[src/rtl/axum_bus_arb.sv]
// axum_bus_arb: round-robin arbiter that funnels NrHosts request/response
// ports onto one shared downstream bus, one transaction outstanding at a time.
//
// Handshake: a host holds host_req_i with stable address/we/be/wdata until it
// sees host_gnt_o for one cycle; the transfer happens in that cycle. The device
// accepts dev_req_o in the cycle it raises dev_gnt_i and later answers with a
// single dev_rvalid_i cycle, which is forwarded to the owning host as a single
// host_rvalid_o cycle. A missing answer is converted into an error response.
module axum_bus_arb #(
    parameter int NrHosts       = 2,
    parameter int DataWidth     = 32,
    parameter int AddressWidth  = 32,
    parameter int TimeoutCycles = 16
) (
    input  logic                             clk_i,
    input  logic                             rst_ni,
    input  logic [NrHosts-1:0]               host_req_i,
    output logic [NrHosts-1:0]               host_gnt_o,
    input  logic [NrHosts*AddressWidth-1:0]  host_addr_i,
    input  logic [NrHosts-1:0]               host_we_i,
    input  logic [NrHosts*4-1:0]             host_be_i,
    input  logic [NrHosts*DataWidth-1:0]     host_wdata_i,
    output logic [NrHosts-1:0]               host_rvalid_o,
    output logic [NrHosts*DataWidth-1:0]     host_rdata_o,
    output logic [NrHosts-1:0]               host_err_o,
    output logic                             dev_req_o,
    output logic                             dev_we_o,
    output logic [AddressWidth-1:0]          dev_addr_o,
    output logic [3:0]                       dev_be_o,
    output logic [DataWidth-1:0]             dev_wdata_o,
    input  logic                             dev_gnt_i,
    input  logic                             dev_rvalid_i,
    input  logic                             dev_err_i,
    input  logic [DataWidth-1:0]             dev_rdata_i,
    output logic                             busy_o,
    output logic                             timeout_o,
    output logic [1:0]                       state_o
);

    localparam int IdxW = (NrHosts > 1) ? $clog2(NrHosts) : 1;

    typedef enum logic [1:0] {
        IDLE = 2'd0,
        REQ  = 2'd1,
        RSP  = 2'd2
    } state_e;

    state_e          state;
    logic [IdxW-1:0] owner;
    logic [IdxW-1:0] prio;
    logic [IdxW-1:0] prio_next;
    logic [IdxW-1:0] winner;
    logic [7:0]      cnt;
    logic            busy_q;
    logic            owner_req;
    logic            timeout_hit;

    assign owner_req   = host_req_i[owner];
    assign timeout_hit = (state == RSP) && !dev_rvalid_i &&
                         (cnt == 8'(TimeoutCycles - 1));
    assign prio_next   = (owner == IdxW'(NrHosts - 1)) ? '0 : owner + 1'b1;

    // Round-robin search: first requester at or above prio, wrapping around.
    always_comb begin : rr_search
        int  idx;
        logic found;
        winner = prio;
        found  = 1'b0;
        idx    = 0;
        for (int i = 0; i < NrHosts; i++) begin
            idx = int'(prio) + i;
            if (idx >= NrHosts) begin
                idx = idx - NrHosts;
            end
            if (!found && host_req_i[idx]) begin
                winner = idx[IdxW-1:0];
                found  = 1'b1;
            end
        end
    end

    // Arbitration FSM: owner/prio/timeout counter and the busy flag.
    always_ff @(posedge clk_i or negedge rst_ni) begin
        if (!rst_ni) begin
            state  <= IDLE;
            owner  <= '0;
            prio   <= '0;
            cnt    <= '0;
            busy_q <= 1'b0;
        end else begin
            case (state)
                IDLE: begin
                    if (|host_req_i) begin
                        owner  <= winner;
                        state  <= REQ;
                        busy_q <= 1'b1;
                    end
                end
                REQ: begin
                    // A withdrawn request abandons the slot without moving prio.
                    if (!owner_req) begin
                        state  <= IDLE;
                        busy_q <= 1'b0;
                    end else if (dev_gnt_i) begin
                        state <= RSP;
                        prio  <= prio_next;
                        cnt   <= '0;
                    end
                end
                RSP: begin
                    if (dev_rvalid_i || timeout_hit) begin
                        state  <= IDLE;
                        busy_q <= 1'b0;
                        cnt    <= '0;
                    end else begin
                        cnt <= cnt + 8'd1;
                    end
                end
                default: begin
                    state  <= IDLE;
                    busy_q <= 1'b0;
                end
            endcase
        end
    end

    // Downstream request mux: owner's fields in REQ, all-zero otherwise.
    always_comb begin
        dev_req_o   = 1'b0;
        dev_we_o    = 1'b0;
        dev_addr_o  = '0;
        dev_be_o    = '0;
        dev_wdata_o = '0;
        if (state == REQ) begin
            dev_req_o   = owner_req;
            dev_we_o    = host_we_i[owner];
            dev_addr_o  = host_addr_i[owner*AddressWidth +: AddressWidth];
            dev_be_o    = host_be_i[owner*4 +: 4];
            dev_wdata_o = host_wdata_i[owner*DataWidth +: DataWidth];
        end
    end

    // Grant passthrough to the owner only while its request is on the bus.
    always_comb begin
        host_gnt_o = '0;
        if (state == REQ) begin
            host_gnt_o[owner] = dev_gnt_i & owner_req;
        end
    end

    // Response routing: real response beats a same-cycle timeout.
    always_comb begin
        host_rvalid_o = '0;
        host_rdata_o  = '0;
        host_err_o    = '0;
        if (state == RSP) begin
            if (dev_rvalid_i) begin
                host_rvalid_o[owner]                        = 1'b1;
                host_rdata_o[owner*DataWidth +: DataWidth]  = dev_rdata_i;
                host_err_o[owner]                           = dev_err_i;
            end else if (timeout_hit) begin
                host_rvalid_o[owner] = 1'b1;
                host_err_o[owner]    = 1'b1;
            end
        end
    end

    assign busy_o    = busy_q;
    assign timeout_o = timeout_hit;
    assign state_o   = state;

endmodule

[config.mk]
export PLATFORM = ihp-sg13g2
export DESIGN_NAME = axum_bus_arb
export DESIGN_NICKNAME = d
export VERILOG_FILES = /design/src/rtl/axum_bus_arb.sv
export SDC_FILE = /design/constraint.sdc
export NUM_CORES = 1
export LEC_CHECK = 0
export BUFFER_PORTS_ARGS = -buffer_cell sg13g2_buf_2
export CORE_ASPECT_RATIO = 1.5
export CORE_MARGIN = 24
export CORE_UTILIZATION = 39
export DETAILED_ROUTE_END_ITERATION = 7
export GPL_TIMING_DRIVEN = 0
export PLACE_DENSITY = 0.91
export SLEW_MARGIN = 20
export SYNTH_ARGS = -nofsm -noshare
export SYNTH_HDL_FRONTEND = slang
export SYNTH_SLANG_ARGS = --single-unit
[constraint.sdc]
create_clock -name clk_i -period 2.4 [get_ports clk_i]
set_clock_uncertainty 0.1 [all_clocks]
set_input_delay 0 -clock clk_i [delete_from_list [all_inputs] [get_ports clk_i]]
set_output_delay 0 -clock clk_i [all_outputs]
set_load 0.01 [all_outputs]
==> impl_metrics.py, run 1 <==
metrics = {
    "outcome": {
        "status": "finished, final reports clean",
    },
    "routing": {
        "vias": 4267,
        "drtPass1Iterations": 5,
        "routed_wl_mm": 23.2,
        "drcViolationCount": 0,
        "viasPerCell": 5.35,
        "dr.first_iter.drc_count": 439,
        "route.metal3.wl_mm": 12.1,
        "wl_metal2_mm": 9.97,
        "highest_layer": "Metal5",
        "antenna_left": 0,
        "route.metal4.wl_mm": 1.08,
        "post_drt_wl_per_cell_um": 29.1,
    },
    "clocking": {
        "cts_root_buffer": "buf_4",
        "htreeDepth": 1,
        "ctsResizeCount": 0,
        "postCtsSetupRepairBufs": 0,
        "cts.clk_slew.worst_paths_ns": 0.05,
        "cts_tree": "done",
        "clock_path_buffers": 2,
        "cts.sinks": 13,
        "clkLatencyLatePin_ns": 0.17,
        "numCtsBuffers": 3,
    },
    "synthesis": {
        "yosys.area.top_type": "nand2_1",
        "synth_top_area_share_pct": 32.1,
        "synth.most_common_cell": "nand2_1",
        "yosysWarnings": 1,
        "synth_area_leaders": "nand2_1 32%, a21oi_1 17%, dfrbpq_1 16%",
        "synth_seq_cells": 13,
        "syn-num-nets": 610,
        "syn_area_sq_mm": 0.00401,
        "syn_inst": 433,
        "avgSynthCellArea_sq_um": 9.26,
        "synth_common_cells": "177 x nand2_1, 75 x a21oi_1, 73 x nor2_1, 29 x buf_1, 13 x dfrbpq_1",
        "ys_seq_area_share_pct": 15.9,
        "yosysUniqueCellTypes": 25,
        "ys.flop_type": "dfrbpq_1",
    },
    "setup_path": {
        "timing.rr.end": "state_o[0]",
        "path_class": "register to output pin",
        "crit_fanout": 8,
        "r2r_cells": 8,
        "cp.required_ns": 2.30,
        "worstSetupStartpoint": "state_o[0]",
        "ff2ff_setup_slack_ns": 0.95,
        "r2r_start": "owner",
        "start_kind": "register",
        "arrival_ns": 1.57,
        "cp-end-kind": "output pin",
    },
    "floorplanning": {
        "taps": 0,
        "core-area_sq_mm": 0.00999,
        "fp.dieH_um": 172,
        "io-pin-count": 321,
        "fp-row-count": 32,
        "die_x_um": 131,
        "die_area_sq_mm": 0.0225,
        "start_util_pct": 40.1,
    },
    "timing": {
        "post-route-period-util_pct": 69.8,
        "max_freq_ghz": 0.597,
        "slew_viol_final": 0,
        "maxSlewHeadroom_pct": 90.6,
        "tns_ns": 0,
        "final-hold-violation-count": 0,
        "setup_viol": 0,
        "rsz0062_at_grt": "no",
        "finalCriticalPeriod_ns": 1.67,
        "drv_fanout": 0,
        "tightest_slew_ns": 0.237,
    },
    "power_and_ir_drop": {
        "p_total_uw": 2240,
        "p_leak_uw": 0.220,
        "powerDensity_mw_per_mm2": 307,
        "ir_drop_mv": 4.71,
    },
    "worst_hold_path": {
        "min_from": "dev_gnt_i",
        "min_path_cells": 4,
        "min_to": "prio",
        "timing.hold.worst.class": "input pin to register",
    },
    "cells_and_area": {
        "nets": 976,
        "drive_gt1_share_pct": 42.0,
        "diodes": 0,
        "area_growth_pct": 81.9,
        "fin_util_pct": 73.0,
        "design_area_sq_mm": 0.00729,
    },
    "global_route": {
        "grt_usage_pct": 13.5,
        "grt_pass1_wl_mm": 32.2,
        "grt-ovfl-total": 0,
        "grt_max_degree": 9,
        "grt_pass1_vias": 3965,
        "antenna_found_initial": 0,
    },
    "place": {
        "hpwlAfterDp_mm": 21.1,
        "gp_congestion": 0.696,
        "port_buffers": 319,
        "placed_area_sq_mm": 0.00718,
    },
    "job": {
        "cap_violations": 0,
    },
}
[worst max-delay path by stage]
| stage | to | slack (ns) | cells after the start |
|---|---|---|---|
| floorplan | cnt[4] | 1.40 | 6 |
| global placement | dev_addr_o[21] | 1.23 | 6 |
| detailed placement | dev_addr_o[23] | 0.88 | 10 |
| CTS | dev_addr_o[23] | 0.67 | 10 |
| global route | dev_addr_o[23] | 0.56 | 10 |
| finish | host_rdata_o[30] | 0.73 | 9 |
[cell families (layout without fill, tap and decap cells)]
| kind of cell | after synthesis | after routing | synth area share [%] |
|---|---|---|---|
| muxes | 1 | 1 | 0.453 |
| xor gates and xnor gates | 1 | 1 | 0.362 |
| and+or+nand+nor | 277 | 277 | 52.4 |
| buffers and inverters | 50 | 415 | 9.87 |
| AOI/OAI and AO/OA | 91 | 91 | 21.0 |
| DFF | 13 | 13 | 15.9 |
[sequential cells by signal, indices dropped and copies added, names as in the netlist]
register	cells
cnt	8
state_o	2
busy_o	1
prio	1
owner	1
[placed cells by master, fill, tap and decap left out]
master / n
or4_1: 1
nor2_2: 1
buf_8: 1
nand3b_1: 1
nand3_1: 4
xnor2_1: 1
a22oi_1: 7
and4_1: 1
dlygate4sd3_1: 4
mux2_1: 1
o21ai_1: 8
nor2b_1: 2
nor4_2: 1
nand4_1: 7
buf_1: 67
buf_2: 326
nand2_1: 177
a21oi_1: 75
inv_1: 11
dfrbpq_1: 13
or2_1: 1
nor3_1: 2
nor2_1: 73
buf_4: 6
nand2b_1: 6
a21o_1: 1
[timing repair]
| action | in CTS | in global routing |
|---|---|---|
| endpoints found under the setup margin | 0 | 0 |
| hold buffers | 4 | 0 |
| endpoints found under the hold margin | 3 | 0 |
[layout make-up]
type	instances	area (sq um)
Timing Repair Buffer	361	3240
Multi-Input combinational cell	370	2980
Fill cell	539	2690
Sequential cell	13	637
Buffer	40	341
Inverter	10	54.4
Clock buffer	3	43.5
Clock inverter	1	5.44
[worst max-delay path: stages, from the launching register on]
cell	delay, ns
dfrbpq_1	0.25
nand2b_1	0.15
buf_4	0.13
buf_1	0.18
nand2b_1	0.12
buf_4	0.12
buf_2	0.10
buf_1	0.17
nor2_1	0.08
buf_2	0.10
[stage by stage]
| stage | setup WS (ns) | instances | hold slack (ns) |
|---|---|---|---|
| 6_report | 0.725 | 798 | 0.0340 |
| 5_1_grt | 0.559 | 798 | 0.0383 |
| 4_1_cts | 0.672 | 798 | 0.0211 |
| 3_5_place_dp | 0.878 | 790 | 0.114 |
| 3_3_place_gp | 1.23 | 752 | 0.109 |
| 2_1_floorplan | 1.40 | 433 | -0.0175 |
[routing by layer]
layer   up-vias  GRT usage [%]
Metal2     1925           30.7
Metal1     2129              -
Metal3      205           23.6
Metal4        8          0.483
Metal5        -              0
[report_power, final]
group | internal (uW) | total (uW) | switching [uW]
logic | 696 | 1750 | 1050
registers | 364 | 403 | 38.4
clock network | 47.3 | 92.4 | 45.0
total | 1110 | 2240 | 1130
No activity file was read; power rests on OpenSTA's default activity.
==> inputs of run 2 (changes only) <==
Settings changed: CORE_UTILIZATION 39 to 32, PLACE_DENSITY 0.91 to 0.8.
Clock period 2.4 ns to 1.36 ns, I/O delays scaled along.
==> impl_metrics.py, run 2 (synthesis gave the netlist of run 1 again) <==
metrics = {
    "outcome": {
        "status": "finished, final reports clean",
    },
    "global_route": {
        "grt-ovfl-total": 0,
        "grt_pass1_wl_mm": 32.3,
        "antenna_found_initial": 0,
        "grt_pass1_vias": 4075,
        "grt_usage_pct": 11.7,
        "grt_max_degree": 9,
    },
    "routing": {
        "routed_wl_mm": 23.8,
        "drtPass1Iterations": 5,
        "vias": 4386,
        "highest_layer": "Metal4",
        "antenna_left": 0,
        "drcViolationCount": 0,
        "post_drt_wl_per_cell_um": 29.4,
        "viasPerCell": 5.43,
        "dr.first_iter.drc_count": 342,
        "route.metal4.wl_mm": 1.57,
        "route.metal3.wl_mm": 12.1,
        "wl_metal2_mm": 10.0,
    },
    "cells_and_area": {
        "largest_register_ff_count": 8,
        "drive_gt1_share_pct": 47.2,
        "diodes": 0,
        "top_register": "cnt",
        "instances_no_fill": 808,
        "final_cell_mix": "335 x buf_2, 177 x nand2_1, 70 x a21oi_1, 60 x nor2_1, 54 x buf_1",
        "area_growth_pct": 91.9,
        "nets": 986,
        "final_common_cell": "buf_2",
    },
    "floorplanning": {
        "die_x_um": 139,
        "taps": 0,
        "die_area_sq_mm": 0.0258,
        "start_util_pct": 33.2,
        "fp-row-count": 35,
        "core-area_sq_mm": 0.0121,
        "io-pin-count": 321,
        "fp.dieH_um": 185,
    },
    "timing": {
        "tightest_slew_ns": 0.251,
        "max_freq_ghz": 0.744,
        "finalCriticalPeriod_ns": 1.34,
        "rsz0062_at_grt": "yes",
        "tns_ns": 0,
        "maxSlewHeadroom_pct": 90.0,
        "slew_viol_final": 0,
        "setup_viol": 0,
        "post-route-period-util_pct": 98.8,
        "drv_fanout": 0,
        "final-hold-violation-count": 0,
    },
    "clocking": {
        "cts_root_buffer": "buf_4",
        "cts.clk_slew.worst_paths_ns": 0.05,
        "cts.sinks": 13,
        "cts_tree": "done",
        "numCtsBuffers": 3,
        "clock_path_buffers": 2,
        "clkLatencyLatePin_ns": 0.17,
        "htreeDepth": 1,
    },
    "setup_path": {
        "cpPeakStageDelay_ns": 0.20,
        "crit_chain": "buf_8 > buf_8 > inv_4 > or2_1 > buf_1 > buf_2 > nor2_1 > buf_2",
        "crit_fanout": 8,
        "r2r_cells": 7,
        "cp-end-kind": "output pin",
        "arrival_ns": 1.24,
        "start_kind": "register",
        "path_class": "register to output pin",
        "cpMaxStageDelayCell": "dfrbpq_2",
        "critPathCapture": "host_rdata_o[43]",
        "ff2ff_setup_slack_ns": 0.10,
        "cp.required_ns": 1.26,
        "timing.rr.end": "cnt[4]",
        "r2r_start": "state_o[1]",
        "worstSetupStartpoint": "owner",
    },
    "place": {
        "place_inst": 790,
        "gp_congestion": 0.682,
        "port_buffers": 319,
        "hpwlAfterDp_mm": 20.8,
    },
    "power_and_ir_drop": {
        "p_leak_uw": 0.334,
        "ir_drop_mv": 19.2,
        "powerDensity_mw_per_mm2": 562,
    },
    "worst_hold_path": {
        "timing.hold.worst.class": "input pin to register",
    },
    "job": {
        "cap_violations": 0,
    },
}
[run 2: cell count changes in the layout (fill, tap and decap cells not counted), moves of 5 or more]
cell	change
nor2_2	+13
nor2_1	-13
buf_8	+14
a21oi_2	+5
buf_2	+9
buf_1	-13
a21oi_1	-5
[run 2: stage by stage]
stage          worst slack, ns  util [%]  cell area [sq um]  hold WS, ns  power [uW]
5_1_grt                -0.0208      63.8               7690       0.0346        4640
3_5_place_dp            -0.170      59.5               7180        0.114        3740
6_report                0.0162      63.8               7690       0.0142        4320
4_1_cts              -0.000729      61.7               7450      0.00276        4080
3_3_place_gp             0.239      57.2               6900        0.110        3500
2_1_floorplan            0.364         -               4010      -0.0175        2170
[run 2: what timing repair did]
action | 4_1_cts | 5_1_grt
hold buffers | 3 | 0
pin swaps | 0 | 2
setup endpoints to repair | 129 | 116
endpoints found under the hold margin | 3 | 0
gates resized for setup | 35 | 37
gates cloned | 0 | 0
setup buffers | 5 | 7
[run 2: worst max-delay path, delay by kind of cell (launching register included)]
family / cells / cell delay (ns)
DFF: 1 / 0.20
buffers and inverters: 6 / 0.56
and+or+nand+nor: 2 / 0.30
[run 2: worst min-delay path by stage]
stage / startpoint / end / depth (start not counted)
after floorplan: dev_rdata_i[0] / host_rdata_o[0] / 2
after global placement: dev_rdata_i[5] / host_rdata_o[5] / 4
after detailed placement: dev_rdata_i[5] / host_rdata_o[5] / 4
after CTS: dev_gnt_i / state_o[0] / 4
after global routing: dev_gnt_i / state_o[0] / 4
final: dev_gnt_i / state_o[0] / 4
[run 2: layout make-up]
type / instances / area (sq um)
Inverter: 10 / 59.9
Sequential cell: 13 / 642
Fill cell: 668 / 4370
Multi-Input combinational cell: 370 / 3050
Timing Repair Buffer: 372 / 3490
Clock inverter: 1 / 5.44
Clock buffer: 3 / 43.5
Buffer: 39 / 405
[run 2: power by group]
part / internal (uW) / switching, uW
clock: 83.6 / 80.9
combinational: 1500 / 1950
sequential: 650 / 60.4
[run 2: layer usage]
layer	vias to the layer above	track usage (%)
Metal1	2148	-
Metal5	-	0
Metal2	1965	26.9
Metal3	273	20.5
Metal4	0	0.217
==> inputs of run 3 (changes only) <==
Settings changed: ABC_AREA set to 1, CORE_UTILIZATION 32 to 30, PLACE_DENSITY 0.8 to 0.76.
==> impl_metrics.py, run 3 <==
metrics = {
    "setup_path": {
        "cpPeakStageDelay_ns": 0.21,
        "cp.required_ns": 1.26,
        "cp_top_family": "buffers and inverters",
        "path_class": "register to output pin",
        "cp-end-kind": "output pin",
        "worstSetupStartpoint": "state_o[0]",
        "crit_chain": "inv_4 > nor2_2 > buf_8 > buf_1 > buf_1 > o21ai_1 > a21oi_1 > buf_2",
        "cpMaxStageDelayCell": "dfrbpq_2",
        "start_kind": "register",
        "cpMostUsedCell": "buf_1",
        "arrival_ns": 1.17,
        "crit_fanout": 8,
        "r2r_start": "state_o[0]",
        "timing.critical_path.buf_inv": 5,
    },
    "timing": {
        "post-route-period-util_pct": 93.4,
        "final-hold-violation-count": 0,
        "maxSlewHeadroom_pct": 91.0,
        "drv_fanout": 0,
        "max_freq_ghz": 0.787,
        "finalCriticalPeriod_ns": 1.27,
        "setup_viol": 0,
        "tns_ns": 0,
        "tightest_slew_ns": 0.225,
        "slew_viol_final": 0,
    },
    "floorplanning": {
        "start_util_pct": 31.3,
        "fp-row-count": 36,
        "io-pin-count": 321,
        "die_x_um": 142,
        "die_area_sq_mm": 0.0270,
        "taps": 0,
        "core-area_sq_mm": 0.0128,
        "fp.dieH_um": 189,
    },
    "place": {
        "hpwlAfterDp_mm": 20.8,
        "place_inst": 793,
        "gp_congestion": 0.674,
        "port_buffers": 320,
    },
    "routing": {
        "antenna_left": 0,
        "dr.first_iter.drc_count": 308,
        "post_drt_wl_per_cell_um": 28.8,
        "routed_wl_mm": 23.0,
        "viasPerCell": 5.24,
        "drcViolationCount": 0,
        "vias": 4189,
        "drtPass1Iterations": 4,
    },
    "clocking": {
        "cts.sinks": 13,
        "numCtsBuffers": 3,
        "clkLatencyLatePin_ns": 0.18,
        "cts_tree": "done",
        "clock_path_buffers": 2,
        "cts_root_buffer": "buf_4",
        "htreeDepth": 1,
        "cts.clk_slew.worst_paths_ns": 0.05,
    },
    "cells_and_area": {
        "instances_no_fill": 800,
        "largest_register_ff_count": 8,
        "top_register": "cnt",
        "final_cell_mix": "341 x buf_2, 113 x inv_1, 75 x o21ai_1, 72 x a21oi_1, 64 x nor3_1",
        "diodes": 0,
        "nets": 978,
        "final_common_cell": "buf_2",
        "drive_gt1_share_pct": 47.3,
        "area_growth_pct": 85.2,
    },
    "global_route": {
        "grt_pass1_wl_mm": 30.9,
        "grt_usage_pct": 10.7,
        "antenna_found_initial": 0,
        "grt_max_degree": 9,
        "grt-ovfl-total": 0,
        "grt_pass1_vias": 3895,
    },
    "power_and_ir_drop": {
        "p_total_uw": 4170,
        "p_leak_uw": 0.380,
        "powerDensity_mw_per_mm2": 563,
        "ir_drop_mv": 6.78,
    },
    "job": {
        "cap_violations": 0,
    },
    "synthesis": {
        "ys.flop_type": "dfrbpq_1",
        "yosys.area.top_type": "o21ai_1",
        "yosysWarnings": 1,
        "ys_seq_area_share_pct": 15.9,
        "synth_common_cells": "115 x inv_1, 75 x o21ai_1, 73 x a21oi_1, 68 x nor3_1, 29 x buf_1",
        "syn_area_sq_mm": 0.00400,
        "avgSynthCellArea_sq_um": 9.20,
        "synth.most_common_cell": "inv_1",
        "syn_inst": 435,
        "synth_area_leaders": "o21ai_1 17%, a21oi_1 17%, dfrbpq_1 16%",
        "synth_seq_cells": 13,
        "syn-num-nets": 612,
        "yosysUniqueCellTypes": 21,
        "synth_top_area_share_pct": 17.0,
    },
    "outcome": {
        "status": "finished, final reports clean",
    },
    "worst_hold_path": {
        "min_from": "host_req_i[0]",
        "timing.hold.worst.class": "input pin to register",
    },
}
-- run 3: cell count changes after synthesis, sizes merged, moves of 2 or more --
cell / before / now
and2: 0 / 2
nand2: 177 / 17
inv: 10 / 116
nand2b: 6 / 1
a21oi: 75 / 73
nand4: 7 / 0
nor2b: 2 / 4
buf: 40 / 36
nor3: 2 / 68
o21ai: 8 / 75
nor2: 74 / 23
a22oi: 7 / 0
-- run 3: cell type report --
cell class                 instances  area [sq um]
fill                             799          5390
timing repair buffer             361          3290
multi-input combinational        270          2480
sequential                        13           642
inverter                         116           642
buffer                            36           305
clock buffer                       3          43.5
clock inverter                     1          5.44
-- run 3: final timing paths --
kind | end | cells after the start | slack, ns
min | busy_o | 3 | 0.000009
min in group asynchronous | state_o[1] | 2 | 0.09
max reg2reg | cnt[2] | 10 | 0.18
min reg2reg | cnt[7] | 2 | 0.19
max | dev_wdata_o[6] | 8 | 0.09
max in group asynchronous | cnt[1] | 2 | 1.00
-- run 3: timing repair --
action                                 4_1_cts  5_1_grt
resized for setup                           14       26
hold buffers                                 2        0
endpoints found under the hold margin        2        0
pin swaps                                    0        0
setup endpoints to repair                   46      101
setup buffers                                0        1
-- run 3: where the power goes --
| group | switching, uW | total [uW] | internal, uW |
|---|---|---|---|
| sequential | 55.6 | 721 | 666 |
| clock | 84.3 | 168 | 83.7 |
| combinational | 1920 | 3280 | 1360 |
-- run 3: layer usage --
layer	part of all wire [%]	wire length, um	track usage (%)	vias to the layer above
Metal5	0.013	3	0	-
Metal4	3.6	819	0.134	4
Metal3	45	10400	16.7	127
Metal2	51	11800	26.8	1923
Metal1	-	-	-	2135
-- run 3: per-stage QoR --
step	hold slack (ns)	util [%]	instance area (sq um)	worst slack, ns
floorplan	-0.0189	-	4000	0.322
global placement	0.0548	53.9	6910	0.253
detailed placement	0.0559	56.1	7180	0.0306
CTS	0.00491	57.0	7300	0.00184
global route	0.0304	57.9	7410	-0.00593
finish	0.00000892	57.9	7410	0.0895
-- run 3: worst min-delay path, cell delays in order --
cell and delay (ns):
buf_2 0.06, o21ai_1 0.10, nand2_1 0.05
-- run 3: cells by family (layout without fill, tap and decap cells) --
kind of cell / after synthesis / after routing / share of synthesized area, %
compound gates: 149 / 149 / 33.9
buf+inv: 152 / 517 / 22.9
xor+xnor: 2 / 2 / 0.725
flops: 13 / 13 / 15.9
simple gates: 119 / 119 / 26.6
